===== src/rtl/instr_fetch_unit_if.sv =====
// rtl/instr_fetch_unit_if.sv - fetch unit instruction-memory and decode-side handshake bundle
//
// Groups the two handshakes of the fetch unit:
//   imem side   : imem_req/imem_addr out, imem_gnt/imem_rvalid/imem_rdata in
//   decode side : instr/instr_valid/pc/pc_plus4 out, instr_ready/pc_sel/pc_target in
// master = the fetch unit, slave = memory plus core datapath.
interface instr_fetch_unit_if #(
  parameter int XLEN = 32
);
  logic            imem_req;
  logic [XLEN-1:0] imem_addr;
  logic            imem_gnt;
  logic            imem_rvalid;
  logic [XLEN-1:0] imem_rdata;

  logic [XLEN-1:0] instr;
  logic            instr_valid;
  logic            instr_ready;
  logic [XLEN-1:0] pc;
  logic [XLEN-1:0] pc_plus4;
  logic            pc_sel;
  logic [XLEN-1:0] pc_target;

  modport master (
    output imem_req, imem_addr,
    input  imem_gnt, imem_rvalid, imem_rdata,
    output instr, instr_valid, pc, pc_plus4,
    input  instr_ready, pc_sel, pc_target
  );

  modport slave (
    input  imem_req, imem_addr,
    output imem_gnt, imem_rvalid, imem_rdata,
    input  instr, instr_valid, pc, pc_plus4,
    output instr_ready, pc_sel, pc_target
  );
endinterface


===== src/rtl/instr_fetch_unit.sv =====
// rtl/instr_fetch_unit.sv - single-outstanding instruction fetch front end with misaligned-target halt
//
// Owns the PC, fetches one word at a time over req/gnt/rvalid and holds it for
// decode over valid/ready. On retire the next PC is pc_target (pc_sel=1) or
// pc+4; a target that is not word aligned stops fetch until reset.
//
// Ports:
//   clk, rst_n   core clock, asynchronous active-low reset
//   bus          instr_fetch_unit_if.master (imem handshake + decode handshake)
//   misaligned   sticky fetch-fault flag
//   fault_addr   offending next-PC value captured with the fault
//   instret      64-bit retire count
//
// Optional feature: define FETCH_INSTRET_EN to build the instret counter;
// without it instret is constant zero.
//
// RESET_PC must be word aligned.
module instr_fetch_unit #(
  parameter int              XLEN     = 32,
  parameter logic [XLEN-1:0] RESET_PC = '0
) (
  input  logic               clk,
  input  logic               rst_n,
  instr_fetch_unit_if.master bus,
  output logic               misaligned,
  output logic [XLEN-1:0]    fault_addr,
  output logic [63:0]        instret
);

  localparam logic [XLEN-1:0] NOP = XLEN'(32'h0000_0013);

  typedef enum logic [1:0] {
    REQ,
    WAIT,
    VALID,
    FAULT
  } state_t;

  state_t          state_q, state_d;
  logic [XLEN-1:0] pc_q, pc_d;
  logic [XLEN-1:0] instr_q, instr_d;
  logic            misaligned_d;
  logic [XLEN-1:0] fault_addr_d;
  logic [XLEN-1:0] next_pc;
  logic            retire;

  assign bus.pc_plus4 = pc_q + XLEN'(4);
  assign next_pc      = bus.pc_sel ? bus.pc_target : bus.pc_plus4;
  assign retire       = (state_q == VALID) && bus.instr_ready;

  always_ff @(posedge clk or negedge rst_n) begin
    if (!rst_n) begin
      state_q    <= REQ;
      pc_q       <= RESET_PC;
      instr_q    <= NOP;
      misaligned <= 1'b0;
      fault_addr <= '0;
    end else begin
      state_q    <= state_d;
      pc_q       <= pc_d;
      instr_q    <= instr_d;
      misaligned <= misaligned_d;
      fault_addr <= fault_addr_d;
    end
  end

  // gnt is only looked at in REQ and rvalid only in WAIT, so a same-cycle
  // gnt+rvalid or a stale rvalid after reset never reaches instr.
  always_comb begin
    state_d      = state_q;
    pc_d         = pc_q;
    instr_d      = instr_q;
    misaligned_d = misaligned;
    fault_addr_d = fault_addr;
    case (state_q)
      REQ: begin
        if (bus.imem_gnt) state_d = WAIT;
      end
      WAIT: begin
        if (bus.imem_rvalid) begin
          instr_d = bus.imem_rdata;
          state_d = VALID;
        end
      end
      VALID: begin
        if (retire) begin
          if (next_pc[1:0] == 2'b00) begin
            pc_d    = next_pc;
            state_d = REQ;
          end else begin
            // pc keeps the faulting instruction's address for debug
            misaligned_d = 1'b1;
            fault_addr_d = next_pc;
            state_d      = FAULT;
          end
        end
      end
      FAULT: begin
        state_d = FAULT;
      end
      default: begin
        state_d = REQ;
      end
    endcase
  end

  // state_q is forced to REQ while reset is held; gating with rst_n keeps
  // the request low during reset itself.
  assign bus.imem_req    = rst_n && (state_q == REQ);
  assign bus.imem_addr   = pc_q;
  assign bus.instr_valid = (state_q == VALID);
  assign bus.instr       = instr_q;
  assign bus.pc          = pc_q;

`ifdef FETCH_INSTRET_EN
  // counts the faulting retire too; wraps naturally at 2^64
  logic [63:0] instret_q;

  always_ff @(posedge clk or negedge rst_n) begin
    if (!rst_n) begin
      instret_q <= '0;
    end else if (retire) begin
      instret_q <= instret_q + 64'd1;
    end
  end

  assign instret = instret_q;
`else
  assign instret = 64'd0;
`endif

endmodule


===== src/flat_wrapper.sv =====
// flat-port wrapper written by rule: the top's interface ports become plain ports
module instr_fetch_unit_flat 
#(
  parameter int              XLEN     = 32,
  parameter logic [XLEN-1:0] RESET_PC = '0
)
  (clk, rst_n, misaligned, fault_addr, instret, bus_imem_req, bus_imem_addr, bus_imem_gnt, bus_imem_rvalid, bus_imem_rdata, bus_instr, bus_instr_valid, bus_pc, bus_pc_plus4, bus_instr_ready, bus_pc_sel, bus_pc_target);
  instr_fetch_unit_if #(.XLEN(XLEN)) bus_i ();
  input  logic clk;
  input  logic rst_n;
  output logic misaligned;
  output logic [XLEN-1:0] fault_addr;
  output logic [63:0] instret;
  output wire logic [$bits(bus_i.imem_req)-1:0] bus_imem_req;
  output wire logic [$bits(bus_i.imem_addr)-1:0] bus_imem_addr;
  input wire logic [$bits(bus_i.imem_gnt)-1:0] bus_imem_gnt;
  input wire logic [$bits(bus_i.imem_rvalid)-1:0] bus_imem_rvalid;
  input wire logic [$bits(bus_i.imem_rdata)-1:0] bus_imem_rdata;
  output wire logic [$bits(bus_i.instr)-1:0] bus_instr;
  output wire logic [$bits(bus_i.instr_valid)-1:0] bus_instr_valid;
  output wire logic [$bits(bus_i.pc)-1:0] bus_pc;
  output wire logic [$bits(bus_i.pc_plus4)-1:0] bus_pc_plus4;
  input wire logic [$bits(bus_i.instr_ready)-1:0] bus_instr_ready;
  input wire logic [$bits(bus_i.pc_sel)-1:0] bus_pc_sel;
  input wire logic [$bits(bus_i.pc_target)-1:0] bus_pc_target;
  assign bus_imem_req = bus_i.imem_req;
  assign bus_imem_addr = bus_i.imem_addr;
  assign bus_i.imem_gnt = bus_imem_gnt;
  assign bus_i.imem_rvalid = bus_imem_rvalid;
  assign bus_i.imem_rdata = bus_imem_rdata;
  assign bus_instr = bus_i.instr;
  assign bus_instr_valid = bus_i.instr_valid;
  assign bus_pc = bus_i.pc;
  assign bus_pc_plus4 = bus_i.pc_plus4;
  assign bus_i.instr_ready = bus_instr_ready;
  assign bus_i.pc_sel = bus_pc_sel;
  assign bus_i.pc_target = bus_pc_target;
  instr_fetch_unit #(.XLEN(XLEN), .RESET_PC(RESET_PC)) u_core (.clk(clk), .rst_n(rst_n), .bus(bus_i), .misaligned(misaligned), .fault_addr(fault_addr), .instret(instret));
endmodule

===== config.mk =====
export PLATFORM = ihp-sg13g2
export DESIGN_NAME = instr_fetch_unit_flat
export DESIGN_NICKNAME = d
export VERILOG_FILES = /design/src/rtl/instr_fetch_unit_if.sv /design/src/rtl/instr_fetch_unit.sv /design/src/flat_wrapper.sv
export SDC_FILE = /design/constraint.sdc
export NUM_CORES = 1
export LEC_CHECK = 0
export BUFFER_PORTS_ARGS = -buffer_cell sg13g2_buf_2
export CAP_MARGIN = 15
export CELL_PAD_IN_SITES_DETAIL_PLACEMENT = 1
export CELL_PAD_IN_SITES_GLOBAL_PLACEMENT = 1
export CORE_UTILIZATION = 39
export DETAILED_ROUTE_END_ITERATION = 7
export GPL_ROUTABILITY_DRIVEN = 0
export PLACE_DENSITY_LB_ADDON = 0.1
export SETUP_SLACK_MARGIN = 0.15
export SYNTH_ARGS = -nofsm -noshare
export SYNTH_HDL_FRONTEND = slang
export SYNTH_SLANG_ARGS = --single-unit

===== constraint.sdc =====
create_clock -name clk -period 4.5 [get_ports clk]
set_input_delay 0.9 -clock clk [delete_from_list [all_inputs] [get_ports clk]]
set_output_delay 0.9 -clock clk [all_outputs]
set_load 0.005 [all_outputs]

==> results of run 1 <==
==> path summary, 6_finish.rpt <==
check	startpoint	endpoint	depth (start not counted)
setup / recovery	u_core.bus.imem_addr[3]$_DFFE_PN0P_	bus_pc_plus4[28]	7
hold reg to reg	u_core.fault_addr[14]$_DFFE_PN0P_	u_core.fault_addr[14]$_DFFE_PN0P_	2
setup reg to reg	u_core.state_q[1]$_DFFE_PN0P_	u_core.fault_addr[15]$_DFFE_PN0P_	7
hold / removal	u_core.fault_addr[14]$_DFFE_PN0P_	u_core.fault_addr[14]$_DFFE_PN0P_	2
min in group asynchronous	rst_n	u_core.fault_addr[1]$_DFFE_PN0P_	1
max in group asynchronous	rst_n	u_core.bus.instr[23]$_DFFE_PN0P_	8
==> placed cells by master, fill, tap and decap left out, types with 2 or more instances in the layout <==
| cell type | count |
|---|---|
| tielo | 64 |
| and3_1 | 4 |
| xnor2_1 | 15 |
| nand2_1 | 51 |
| xor2_1 | 4 |
| buf_16 | 16 |
| a221oi_1 | 2 |
| nor2b_1 | 3 |
| nor3_2 | 3 |
| nand3_1 | 12 |
| and4_1 | 9 |
| buf_2 | 232 |
| buf_1 | 61 |
| nand4_1 | 15 |
| or2_1 | 14 |
| a21o_1 | 13 |
| a21oi_1 | 25 |
| nand2b_1 | 24 |
| a22oi_1 | 17 |
| nand2_2 | 3 |
| mux2_1 | 49 |
| dfrbpq_1 | 99 |
| nor4_1 | 12 |
| a21oi_2 | 3 |
| nor3_1 | 20 |
| nor4_2 | 2 |
| and2_1 | 6 |
| inv_1 | 41 |
| o21ai_1 | 59 |
| nor2_1 | 32 |
==> power breakdown <==
part	total, µW	switching (µW)	internal, µW
clock	816	274	542
combinational	461	221	239
sequential	1540	83.3	1460
==> layout make-up <==
class / instances / area (µm²)
timing repair buffer: 293 / 2550
tie: 64 / 464
clock buffer: 17 / 749
inverter: 28 / 152
sequential: 99 / 4850
fill: 1839 / 12800
clock inverter: 13 / 70.8
multi-input combinational: 399 / 4300
==> cell families after synthesis <==
logic type	share of synthesized area
other	0.000695
buffers and inverters	0.123
XOR/XNOR	0.0264
AND/OR/NAND/NOR	0.187
multiplexers	0.0852
flip-flops	0.465
AO/OA/AOI/OAI	0.113
==> state kept, by name, indices dropped and copies added (netlist names) <==
name                  count
u_core.bus.imem_addr     32
u_core.state_q            2
u_core.fault_addr        32
u_core.misaligned         1
u_core.bus.instr         32
==> layer usage <==
metal | track usage | vias to the layer above | share of wire
Metal2 | 0.233 | 2465 | 0.52
Metal1 | - | 2683 | -
Metal3 | 0.163 | 67 | 0.47
Metal4 | 0.000785 | 0 | 0.013
Metal5 | 0 | - | 0
==> per-stage QoR <==
step | hold WS [ps] | instances | setup slack [ps] | util | power [µW]
2_1_floorplan | 270 | 738 | 2420 | - | 1730
3_3_place_gp | 273 | 883 | 1840 | 0.475 | 2010
3_5_place_dp | 278 | 883 | 1760 | 0.475 | 2020
4_1_cts | 288 | 913 | 1430 | 0.507 | 2850
5_1_grt | 303 | 913 | 1320 | 0.507 | 2940
6_report | 287 | 913 | 1460 | 0.507 | 2820
==> critical path, cell delays in order, from the launching register on <==
cell      delay [ps]
dfrbpq_1         260
nand4_1          480
nor4_2           280
buf_1            240
buf_1            220
a21oi_1          140
or2_1            140
buf_2             80
==> summary.txt, run 1 <==
STATUS
--------------------------------------------------------------------------------------------------
Status .............................................................................. finished with violations
Violated checks ..................................................................... max-fanout violations

POWER
--------------------------------------------------------------------------------------------------
Worst vdd rail ir drop ..............................................................    0.00481 V
Leak pwr ............................................................................     0.788 µW
Areal power density over the cells ..................................................   215 nW/µm²

GRT
--------------------------------------------------------------------------------------------------
Pin count of the biggest net entering global routing ................................           17
Final global-route overflow total ...................................................            0
Number of global-route vias before repair ...........................................         5680
Overall routing resource usage ......................................................       0.0975
First-pass GRT wire length ..........................................................     43300 µm
Antenna violations before repair ....................................................            0

CRITICAL PATH
--------------------------------------------------------------------------------------------------
Sort of element at the end of the critical path ..................................... primary output
Critical-path maximum fanout ........................................................            8
Arr. time, crit path ................................................................      2140 ps
Type of origin of the critical path .................................................         flop
Flop-to-flop setup slack ............................................................      2500 ps
Critical Path RT ....................................................................      3600 ps
Worst setup path category ...........................................................   reg -> out

TIMING
--------------------------------------------------------------------------------------------------
Endpoints failing setup .............................................................            0
Maximum clock frequency .............................................................    0.329 GHz
Transition at the pin with the smallest max-transition slack ........................       517 ps
Tmin final ..........................................................................      3040 ps
Fin crit share ......................................................................        0.675
Setup repair after global routing missed its margin .................................        false
Number of hold violations in the final report .......................................            0
Max-fanout violation count ..........................................................            1
Normalized max-slew margin ..........................................................        0.794
Worst clock skew on the final layout ................................................      12.8 ps
Number of max-slew violations in the final report ...................................            0
Post-Route Setup TNS ................................................................         0 ps

SYNTHESIS
--------------------------------------------------------------------------------------------------
Post-synthesis cell area ............................................................    10400 µm²
Mapped Cells ........................................................................          675
Most area-consuming cells after synthesis ........................................... dfrbpq_1, buf_1, mux2_1
Library cell with the highest instance count after synthesis ........................        buf_1
Synth Flop Type .....................................................................     dfrbpq_1
Post-synth cell types ...............................................................           32
Number of register bits inferred by synthesis .......................................           99
Ranking of synthesized cells by instance count ...................................... buf_1, dfrbpq_1, o21ai_1
Synth warnings ......................................................................            1
Seq/Total Area, Yosys ...............................................................        0.465
Top-area cell type share of the netlist area ........................................        0.465
Post-synthesis average cell area ....................................................     15.5 µm²
Cell accounting for the most synthesized area .......................................     dfrbpq_1

PLACE
--------------------------------------------------------------------------------------------------
IO buf count ........................................................................          232
Dpl hpwl ............................................................................     24700 µm
Post-detailed-placement cell area ...................................................    12300 µm²

CTS
--------------------------------------------------------------------------------------------------
Clock insertion delay at the later pin of the skew report ...........................       310 ps
Number of CTS-inserted buffers ......................................................           17
Count of instances resized after the clock tree is built ............................            0
Clk sinks ...........................................................................           99
Hold-fix buffers at CTS .............................................................            0
Setup fix buffers added after clock tree synthesis ..................................            0
Clock transition time at the flip-flop clock pins of the worst setup and hold paths .        30 ps
Maximum level of the CTS H-tree .....................................................            4
Clock tree root buffer cell .........................................................        buf_8
Max clock buf depth .................................................................            2
CTS tree ............................................................................         done

FLOORPLANNING
--------------------------------------------------------------------------------------------------
Initial standard-cell utilization of the core .......................................        0.403
I/O pins ............................................................................          297
Well Taps ...........................................................................            0
Core area ...........................................................................    25900 µm²
Die ar. .............................................................................    39400 µm²
Die height ..........................................................................       199 µm
Die X-Extent ........................................................................       199 µm
Site Rows ...........................................................................           42

DRT
--------------------------------------------------------------------------------------------------
Number of detailed-route iterations in the first pass ...............................            4
Post-DR wirelength/cell .............................................................      32.5 µm
Metal4 wire len .....................................................................       379 µm
Drt total wl ........................................................................     29700 µm
Count of routing violations after the opening detailed-route iteration ..............          269
Metal2 wire length ..................................................................     15400 µm
Final routed DRC violation total ....................................................            0
Length of routed Metal3 wiring ......................................................     14000 µm
Number of nets with antenna violations after detailed routing .......................            0
Post-DR vias/cell ...................................................................         5.71
DR vias .............................................................................         5215

HOLD PATH
--------------------------------------------------------------------------------------------------
Hold Crit Class .....................................................................   reg -> reg

FLOW RUN
--------------------------------------------------------------------------------------------------
Max_cap viols .......................................................................            0

FINISH
--------------------------------------------------------------------------------------------------
# nets final ........................................................................          972
Fraction of final layout cells with drive strength greater than 1 ...................        0.285
Area Overhead vs Synth ..............................................................        25.8%
Final Instance Area .................................................................    13100 µm²
ANT cells ...........................................................................            0

No activity file was read; power rests on OpenSTA's default activity.
==> run 2, diff against run 1 <==
ABC_AREA = 1   (was not set)
CORE_UTILIZATION = 35   (was 39)
clock period = 3 ns   (was 4.5 ns; I/O delays follow)
==> run 2 against run 1 <==
Non-clock buffer count is 88 higher. Register-to-register slack worse by 2400 ps. Design area is 2.9% lower. Sequential cell count stayed put. Hold slack hardly changed. Utilization is 0.59 points lower. Synthesized cell count is 18% lower. Global-route usage is 0.67 points lower. Sequential share of layout area is 1.2 points higher. Die area is 2.7% lower. First-iteration DRC count is 26% lower. The run ends with max-fanout violations, negative setup slack unresolved.
==> summary.txt, run 2 <==
DRT
--------------------------------------------------------------------------------------------------
Number of nets with antenna violations after detailed routing .......................            0   unchanged
Number of detailed-route iterations in the first pass ...............................            4   unchanged
Count of routing violations after the opening detailed-route iteration ..............          198   was 269
DR vias .............................................................................         4563   was 5215
Post-DR wirelength/cell .............................................................      29.9 µm   was 32.5 µm
Drt total wl ........................................................................     27100 µm   was 29700 µm
Post-DR vias/cell ...................................................................         5.04   was 5.71
Final routed DRC violation total ....................................................            0   unchanged

POWER
--------------------------------------------------------------------------------------------------
Leak pwr ............................................................................     0.788 µW   about the same
Worst vdd rail ir drop ..............................................................    0.00282 V   was 0.00481 V
Areal power density over the cells ..................................................   478 nW/µm²   was 215 nW/µm²

FLOORPLANNING
--------------------------------------------------------------------------------------------------
Site Rows ...........................................................................           42   unchanged
Initial standard-cell utilization of the core .......................................        0.356   was 0.403
Die height ..........................................................................       196 µm   was 199 µm
Die X-Extent ........................................................................       196 µm   was 199 µm
I/O pins ............................................................................          297   unchanged
Well Taps ...........................................................................            0   unchanged
Die ar. .............................................................................    38400 µm²   was 39400 µm²
Core area ...........................................................................    25500 µm²   was 25900 µm²

TIMING
--------------------------------------------------------------------------------------------------
Setup repair after global routing missed its margin .................................         true   was false
Max-fanout violation count ..........................................................            1   unchanged
Minimum hold slack ..................................................................       287 ps   about the same
Worst Setup Slack, final ............................................................     -3.94 ps   was 1460 ps
Maximum clock frequency .............................................................    0.333 GHz
Number of hold violations in the final report .......................................            0   unchanged
Worst clock skew on the final layout ................................................      4.03 ps   was 12.8 ps
Endpoints failing setup .............................................................            1   was 0
Fin crit share ......................................................................         1.00
Transition at the pin with the smallest max-transition slack ........................       411 ps   was 517 ps
Normalized max-slew margin ..........................................................        0.836   was 0.794
Number of max-slew violations in the final report ...................................            0   unchanged
Post-Route Setup TNS ................................................................     -3.94 ps   was 0 ps
Tmin final ..........................................................................      3000 ps

FINISH
--------------------------------------------------------------------------------------------------
Core occupancy in the finished layout ...............................................        0.501   was 0.507
# nets final ........................................................................          964   was 972
Area Overhead vs Synth ..............................................................        40.7%   was 25.8%
Leading cell type in the layout, fill and taps excluded .............................        buf_2   unchanged
Fraction of final layout cells with drive strength greater than 1 ...................        0.335   was 0.285
Filler instances ....................................................................         1811   was 1839
Most frequent cells in the layout ................................................... buf_2, buf_1, dfrbpq_1   was buf_2, dfrbpq_1, tielo
Seq. cell area ......................................................................     4860 µm²   was 4850 µm²
Multi-input gate area ...............................................................     3120 µm²   was 4300 µm²
ANT cells ...........................................................................            0   unchanged
Count of non-filler cells in the finished layout ....................................          905   was 913

PLACE
--------------------------------------------------------------------------------------------------
IO buf count ........................................................................          232   unchanged
Total instance count after detailed placement .......................................          775   was 883
Dpl hpwl ............................................................................     20800 µm   was 24700 µm

GRT
--------------------------------------------------------------------------------------------------
Pin count of the biggest net entering global routing ................................           17   unchanged
Final global-route overflow total ...................................................            0   unchanged
Overall routing resource usage ......................................................       0.0908   was 0.0975
Number of global-route vias before repair ...........................................         4900   was 5680
First-pass GRT wire length ..........................................................     38700 µm   was 43300 µm
Antenna violations before repair ....................................................            0   unchanged

SYNTHESIS
--------------------------------------------------------------------------------------------------
Mapped Cells ........................................................................          552   was 675
Post-synthesis average cell area ....................................................     16.4 µm²   was 15.5 µm²
Most area-consuming cells after synthesis ........................................... dfrbpq_1, buf_1, mux2_1   unchanged
Cell accounting for the most synthesized area .......................................     dfrbpq_1   unchanged
Library cell with the highest instance count after synthesis ........................        buf_1   unchanged
Post-synth cell types ...............................................................           28   was 32
Post-synthesis cell area ............................................................     9060 µm²   was 10400 µm²
Synth Flop Type .....................................................................     dfrbpq_1   unchanged
Number of register bits inferred by synthesis .......................................           99   unchanged
Seq/Total Area, Yosys ...............................................................        0.535   was 0.465
Synth warnings ......................................................................            1   unchanged
Top-area cell type share of the netlist area ........................................        0.535   was 0.465
Ranking of synthesized cells by instance count ...................................... buf_1, dfrbpq_1, a21oi_1, nor2_1, mux2_1   was buf_1, dfrbpq_1, o21ai_1

CRITICAL PATH
--------------------------------------------------------------------------------------------------
Type of origin of the critical path .................................................         flop   unchanged
Critical-path maximum fanout ........................................................            4   was 8
Worst setup path category ...........................................................   reg -> out   unchanged
Arr. time, crit path ................................................................      2400 ps   was 2140 ps
Sort of element at the end of the critical path ..................................... primary output   unchanged
Critical Path RT ....................................................................      2400 ps   was 3600 ps

CTS
--------------------------------------------------------------------------------------------------
CTS tree ............................................................................         done   unchanged
Clock insertion delay at the later pin of the skew report ...........................       300 ps   was 310 ps
Maximum level of the CTS H-tree .....................................................            4   unchanged
Hold-fix buffers at CTS .............................................................            0   unchanged
Max clock buf depth .................................................................            2   unchanged
Number of CTS-inserted buffers ......................................................           17   unchanged
Clock tree root buffer cell .........................................................        buf_8   unchanged
Clk sinks ...........................................................................           99   unchanged
Clock transition time at the flip-flop clock pins of the worst setup and hold paths .        30 ps   about the same

FLOW RUN
--------------------------------------------------------------------------------------------------
Max_cap viols .......................................................................            0   unchanged

STATUS
--------------------------------------------------------------------------------------------------
Status .............................................................................. finished with violations   unchanged
Violated checks ..................................................................... max-fanout violations, negative setup slack   was max-fanout violations

HOLD PATH
--------------------------------------------------------------------------------------------------
Hold Crit Class .....................................................................   reg -> reg   unchanged

-- run 2: path summary, 6_finish.rpt --
kind / start / to / slack (ps) / depth (start not counted)
hold reg to reg: u_core.misaligned$_DFFE_PN0P_ / u_core.misaligned$_DFFE_PN0P_ / 290 / 1
min in group asynchronous: rst_n / u_core.bus.instr[7]$_DFFE_PN0P_ / 500 / 1
max in group asynchronous: rst_n / u_core.bus.imem_addr[21]$_DFFE_PN0P_ / 1540 / 5
setup reg to reg: u_core.bus.imem_addr[2]$_DFFE_PN0P_ / u_core.fault_addr[31]$_DFFE_PN0P_ / 110 / 28
hold / removal: u_core.misaligned$_DFFE_PN0P_ / u_core.misaligned$_DFFE_PN0P_ / 290 / 1
setup / recovery: u_core.bus.imem_addr[2]$_DFFE_PN0P_ / bus_pc_plus4[8] / -4 / 26
-- run 2: worst max-delay path, cell delays in order (launching register included) --
cell      delay, ps
dfrbpq_2        190
nand2_2          60
nor3_2           90
buf_1            90
buf_1            60
buf_1            60
buf_1            60
buf_1            60
buf_1            60
buf_1            60
buf_1            70
buf_1            70
buf_1            60
buf_1            60
buf_1            70
buf_1            70
buf_1            70
buf_2            70
buf_2            70
buf_1            60
buf_1            60
buf_1            60
buf_2            80
buf_8            70
nand3_1         100
xnor2_1         150
buf_2           120
-- run 2: area by class of cell --
cell class,count,share of cell area
multi-input combinational,297,0.245
tie,64,0.0364
inverter,34,0.0155
timing repair buffer,381,0.258
sequential,99,0.381
clock buffer,17,0.0588
clock inverter,13,0.00555
-- run 2: cells by family (layout without fill, tap and decap cells) --
logic type | after synthesis | after routing | synth area share
muxes | 42 | 42 | 0.0841
xor gates and xnor gates | 17 | 17 | 0.0272
other | 1 | 64 | 0.000801
DFF | 99 | 99 | 0.535
AOI/OAI and AO/OA | 93 | 93 | 0.0937
and+or+nand+nor | 145 | 145 | 0.134
buffers and inverters | 155 | 445 | 0.125
-- run 2: power by group --
group / internal [µW] / switching (µW) / total [µW]
combinational: 1010 / 907 / 1910
sequential: 2640 / 319 / 2960
clock: 812 / 410 / 1220
-- run 2: routing by layer --
metal / routed length [µm] / vias up / global-route usage
Metal3: 12300 / 43 / 0.147
Metal2: 14400 / 2109 / 0.222
Metal5: 0 / - / 0
Metal1: - / 2411 / -
Metal4: 359 / 0 / 0.00232
-- run 2: repair_timing --
action,CTS,global route
setup buffers,68,32
pin swaps,15,15
cloned,0,0
setup endpoints to repair,11,24
resized for setup,16,27
-- run 2: stage by stage --
step	setup WS, ps	power [µW]	area (µm²)
final	-3.94	6100	12700
after global routing	-234	6420	12700
after CTS	-3.81	6060	12400
after detailed placement	-41.1	4750	11000
after global placement	56.2	4710	11000
after floorplan	388	3710	9520
==> run 3, diff against run 2 <==
ABC_AREA = not set   (was 1)
CORE_UTILIZATION = 37   (was 35)
REMOVE_ABC_BUFFERS = 1   (was not set)
SKIP_CTS_REPAIR_TIMING = 1   (was not set)
==> run 3 against run 2 <==
The flow finishes with violations (max-fanout violations). First-iteration DRC count grew 33%. Clock skew increased by 2.1 ps. Die area rose by 7.3%. Clock power about the same. Hold slack about the same. Largest power group unchanged. Sequential power shrank 22%. Largest cell class unchanged. Cell count up 1.4%.
==> summary.txt, run 3 (synthesized netlist as in run 1, its figures left out) <==
CTS
--------------------------------------------------------------------------------------------------
Clock transition time at the flip-flop clock pins of the worst setup and hold paths .        30 ps   about the same
CTS tree ............................................................................         done   unchanged
Clock tree root buffer cell .........................................................        buf_8   unchanged
Maximum level of the CTS H-tree .....................................................            4   unchanged
Number of CTS-inserted buffers ......................................................           17   unchanged
Max clock buf depth .................................................................            2   unchanged
Clk sinks ...........................................................................           99   unchanged
Clock insertion delay at the later pin of the skew report ...........................       310 ps   was 300 ps

GRT
--------------------------------------------------------------------------------------------------
Number of global-route vias before repair ...........................................         5739   was 4900
First-pass GRT wire length ..........................................................     44400 µm   was 38700 µm
Antenna violations before repair ....................................................            0   unchanged
Overall routing resource usage ......................................................       0.0960   was 0.0908
Final global-route overflow total ...................................................            0   unchanged
Pin count of the biggest net entering global routing ................................           17   unchanged

CRITICAL PATH
--------------------------------------------------------------------------------------------------
Sort of element at the end of the critical path ..................................... primary output   unchanged
Type of origin of the critical path .................................................         flop   unchanged
Critical-path maximum fanout ........................................................            8   was 4
Cells on worst reg2reg path .........................................................            5   was 28
Flop-to-flop setup slack ............................................................      1230 ps   was 110 ps
Reg-to-reg startpoint ............................................................... u_core.state_q[1]$_DFFE_PN0P_   was u_core.bus.imem_addr[2]$_DFFE_PN0P_
R2r endpoint ........................................................................ u_core.fault_addr[15]$_DFFE_PN0P_   was u_core.fault_addr[31]$_DFFE_PN0P_
Worst setup path category ...........................................................   reg -> out   unchanged
Critical Path RT ....................................................................      2400 ps   about the same
Arr. time, crit path ................................................................      1910 ps   was 2400 ps
Timing startpoint of the critical path .............................................. u_core.bus.imem_addr[3]$_DFFE_PN0P_   was u_core.bus.imem_addr[2]$_DFFE_PN0P_

FINISH
--------------------------------------------------------------------------------------------------
Most frequent cells in the layout ................................................... buf_2, dfrbpq_1, tielo, buf_1, o21ai_1   was buf_2, buf_1, dfrbpq_1
ANT cells ...........................................................................            0   unchanged
Area Overhead vs Synth ..............................................................        26.4%   was 40.7%
# nets final ........................................................................          977   was 964
Fraction of final layout cells with drive strength greater than 1 ...................        0.285   was 0.335
Seq. cell area ......................................................................     4850 µm²   was 4860 µm²
Filler instances ....................................................................         1971   was 1811
Leading cell type in the layout, fill and taps excluded .............................        buf_2   unchanged
Multi-input gate area ...............................................................     4300 µm²   was 3120 µm²

TIMING
--------------------------------------------------------------------------------------------------
Endpoints failing setup .............................................................            0   was 1
Number of hold violations in the final report .......................................            0   unchanged
Maximum clock frequency .............................................................    0.399 GHz   was 0.333 GHz
Number of max-slew violations in the final report ...................................            0   unchanged
Post-Route Setup TNS ................................................................         0 ps   was -3.94 ps
Transition at the pin with the smallest max-transition slack ........................       724 ps   was 411 ps
Max-fanout violation count ..........................................................            1   unchanged
Tmin final ..........................................................................      2510 ps   was 3000 ps
Fin crit share ......................................................................        0.836   was 1.00
Setup repair after global routing missed its margin .................................        false   was true
Normalized max-slew margin ..........................................................        0.711   was 0.836
Worst clock skew on the final layout ................................................      6.11 ps   was 4.03 ps

POWER
--------------------------------------------------------------------------------------------------
Switching power as a share of total power ...........................................        0.206   was 0.268
Sequential Power Share ..............................................................        0.546   was 0.485
Leak pwr ............................................................................     0.913 µW   was 0.788 µW
Part of the power in combinational logic ............................................        0.161   was 0.314
Internal power ......................................................................      3360 µW   was 4460 µW
Final total power ...................................................................      4240 µW   was 6100 µW
Areal power density over the cells ..................................................   321 nW/µm²   was 478 nW/µm²
Worst vdd rail ir drop ..............................................................    0.00629 V   was 0.00282 V
Power dissipated by switching net loads .............................................       874 µW   was 1640 µW
Clock network power share ...........................................................        0.292   was 0.201

DRT
--------------------------------------------------------------------------------------------------
Drt total wl ........................................................................     30300 µm   was 27100 µm
Length of routed Metal3 wiring ......................................................     14000 µm   was 12300 µm
Highest routing layer actually used .................................................       Metal4   unchanged
Post-DR wirelength/cell .............................................................      33.0 µm   was 29.9 µm
DR vias .............................................................................         5226   was 4563
Final routed DRC violation total ....................................................            0   unchanged
Number of nets with antenna violations after detailed routing .......................            0   unchanged
Post-DR vias/cell ...................................................................         5.69   was 5.04
Metal4 wire len .....................................................................       338 µm   was 359 µm
Number of detailed-route iterations in the first pass ...............................            4   unchanged
Metal2 wire length ..................................................................     15900 µm   was 14400 µm
Count of routing violations after the opening detailed-route iteration ..............          264   was 198

PLACE
--------------------------------------------------------------------------------------------------
IO buf count ........................................................................          232   unchanged
Dpl hpwl ............................................................................     25000 µm   was 20800 µm

FLOORPLANNING
--------------------------------------------------------------------------------------------------
Site Rows ...........................................................................           44   was 42
Die height ..........................................................................       203 µm   was 196 µm
I/O pins ............................................................................          297   unchanged
Die ar. .............................................................................    41200 µm²   was 38400 µm²
Well Taps ...........................................................................            0   unchanged
Initial standard-cell utilization of the core .......................................        0.375   was 0.356
Die X-Extent ........................................................................       203 µm   was 196 µm
Core area ...........................................................................    27900 µm²   was 25500 µm²

HOLD PATH
--------------------------------------------------------------------------------------------------
Hold Crit Class .....................................................................   reg -> reg   unchanged
Start point of the worst hold path .................................................. u_core.fault_addr[24]$_DFFE_PN0P_   was u_core.misaligned$_DFFE_PN0P_
Hold endpoint ....................................................................... u_core.fault_addr[24]$_DFFE_PN0P_   was u_core.misaligned$_DFFE_PN0P_
Number of instances on the worst hold path ..........................................            2   was 1

STATUS
--------------------------------------------------------------------------------------------------
Status .............................................................................. finished with violations   unchanged
Violated checks ..................................................................... max-fanout violations   was max-fanout violations, negative setup slack

FLOW RUN
--------------------------------------------------------------------------------------------------
Max_cap viols .......................................................................            0   unchanged

## run 3: worst max-delay path by stage
stage | to | slack [ps] | cells after the start
2_1_floorplan | u_core.fault_addr[15]$_DFFE_PN0P_ | 710 | 4
3_3_place_gp | bus_pc_plus4[19] | 850 | 7
3_5_place_dp | bus_pc_plus4[20] | 800 | 7
4_1_cts | bus_pc_plus4[20] | 450 | 7
5_1_grt | bus_pc_plus4[19] | 330 | 7
6_report | bus_pc_plus4[20] | 490 | 7
## run 3: cell type report
class	instances	area share
timing repair buffer	298	0.198
clock buffer	17	0.0568
tie	64	0.0352
clock inverter	13	0.00536
inverter	28	0.0116
multi-input combinational	399	0.326
sequential	99	0.368
## run 3: power groups by stage
stage,combinational [µW],sequential [µW],clock [µW]
2_1_floorplan,241,2310,0
3_3_place_gp,685,2320,0
3_5_place_dp,693,2330,0
4_1_cts,697,2320,1260
5_1_grt,760,2340,1310
6_report,684,2310,1240
## run 3: critical path, cell delays in order, from the launching register on
cell	delay (ps)
dfrbpq_1	260
nand4_1	190
buf_1	200
nor4_2	330
buf_1	280
a21oi_1	140
or2_1	130
buf_2	80
## run 3: through the flow
stage / instance area [µm²] / cells / setup slack (ps) / util / hold slack [ps]
2_1_floorplan: 9760 / 590 / 713 / - / 270
3_3_place_gp: 12400 / 888 / 846 / 0.444 / 274
3_5_place_dp: 12400 / 888 / 798 / 0.444 / 281
4_1_cts: 13200 / 918 / 445 / 0.473 / 289
5_1_grt: 13200 / 918 / 334 / 0.473 / 300
6_report: 13200 / 918 / 492 / 0.473 / 287
## run 3: per-layer routing
layer,track usage,vias to the layer above
Metal2,0.234,2491
Metal4,0.000757,0
Metal5,0,-
Metal3,0.157,51
Metal1,-,2684
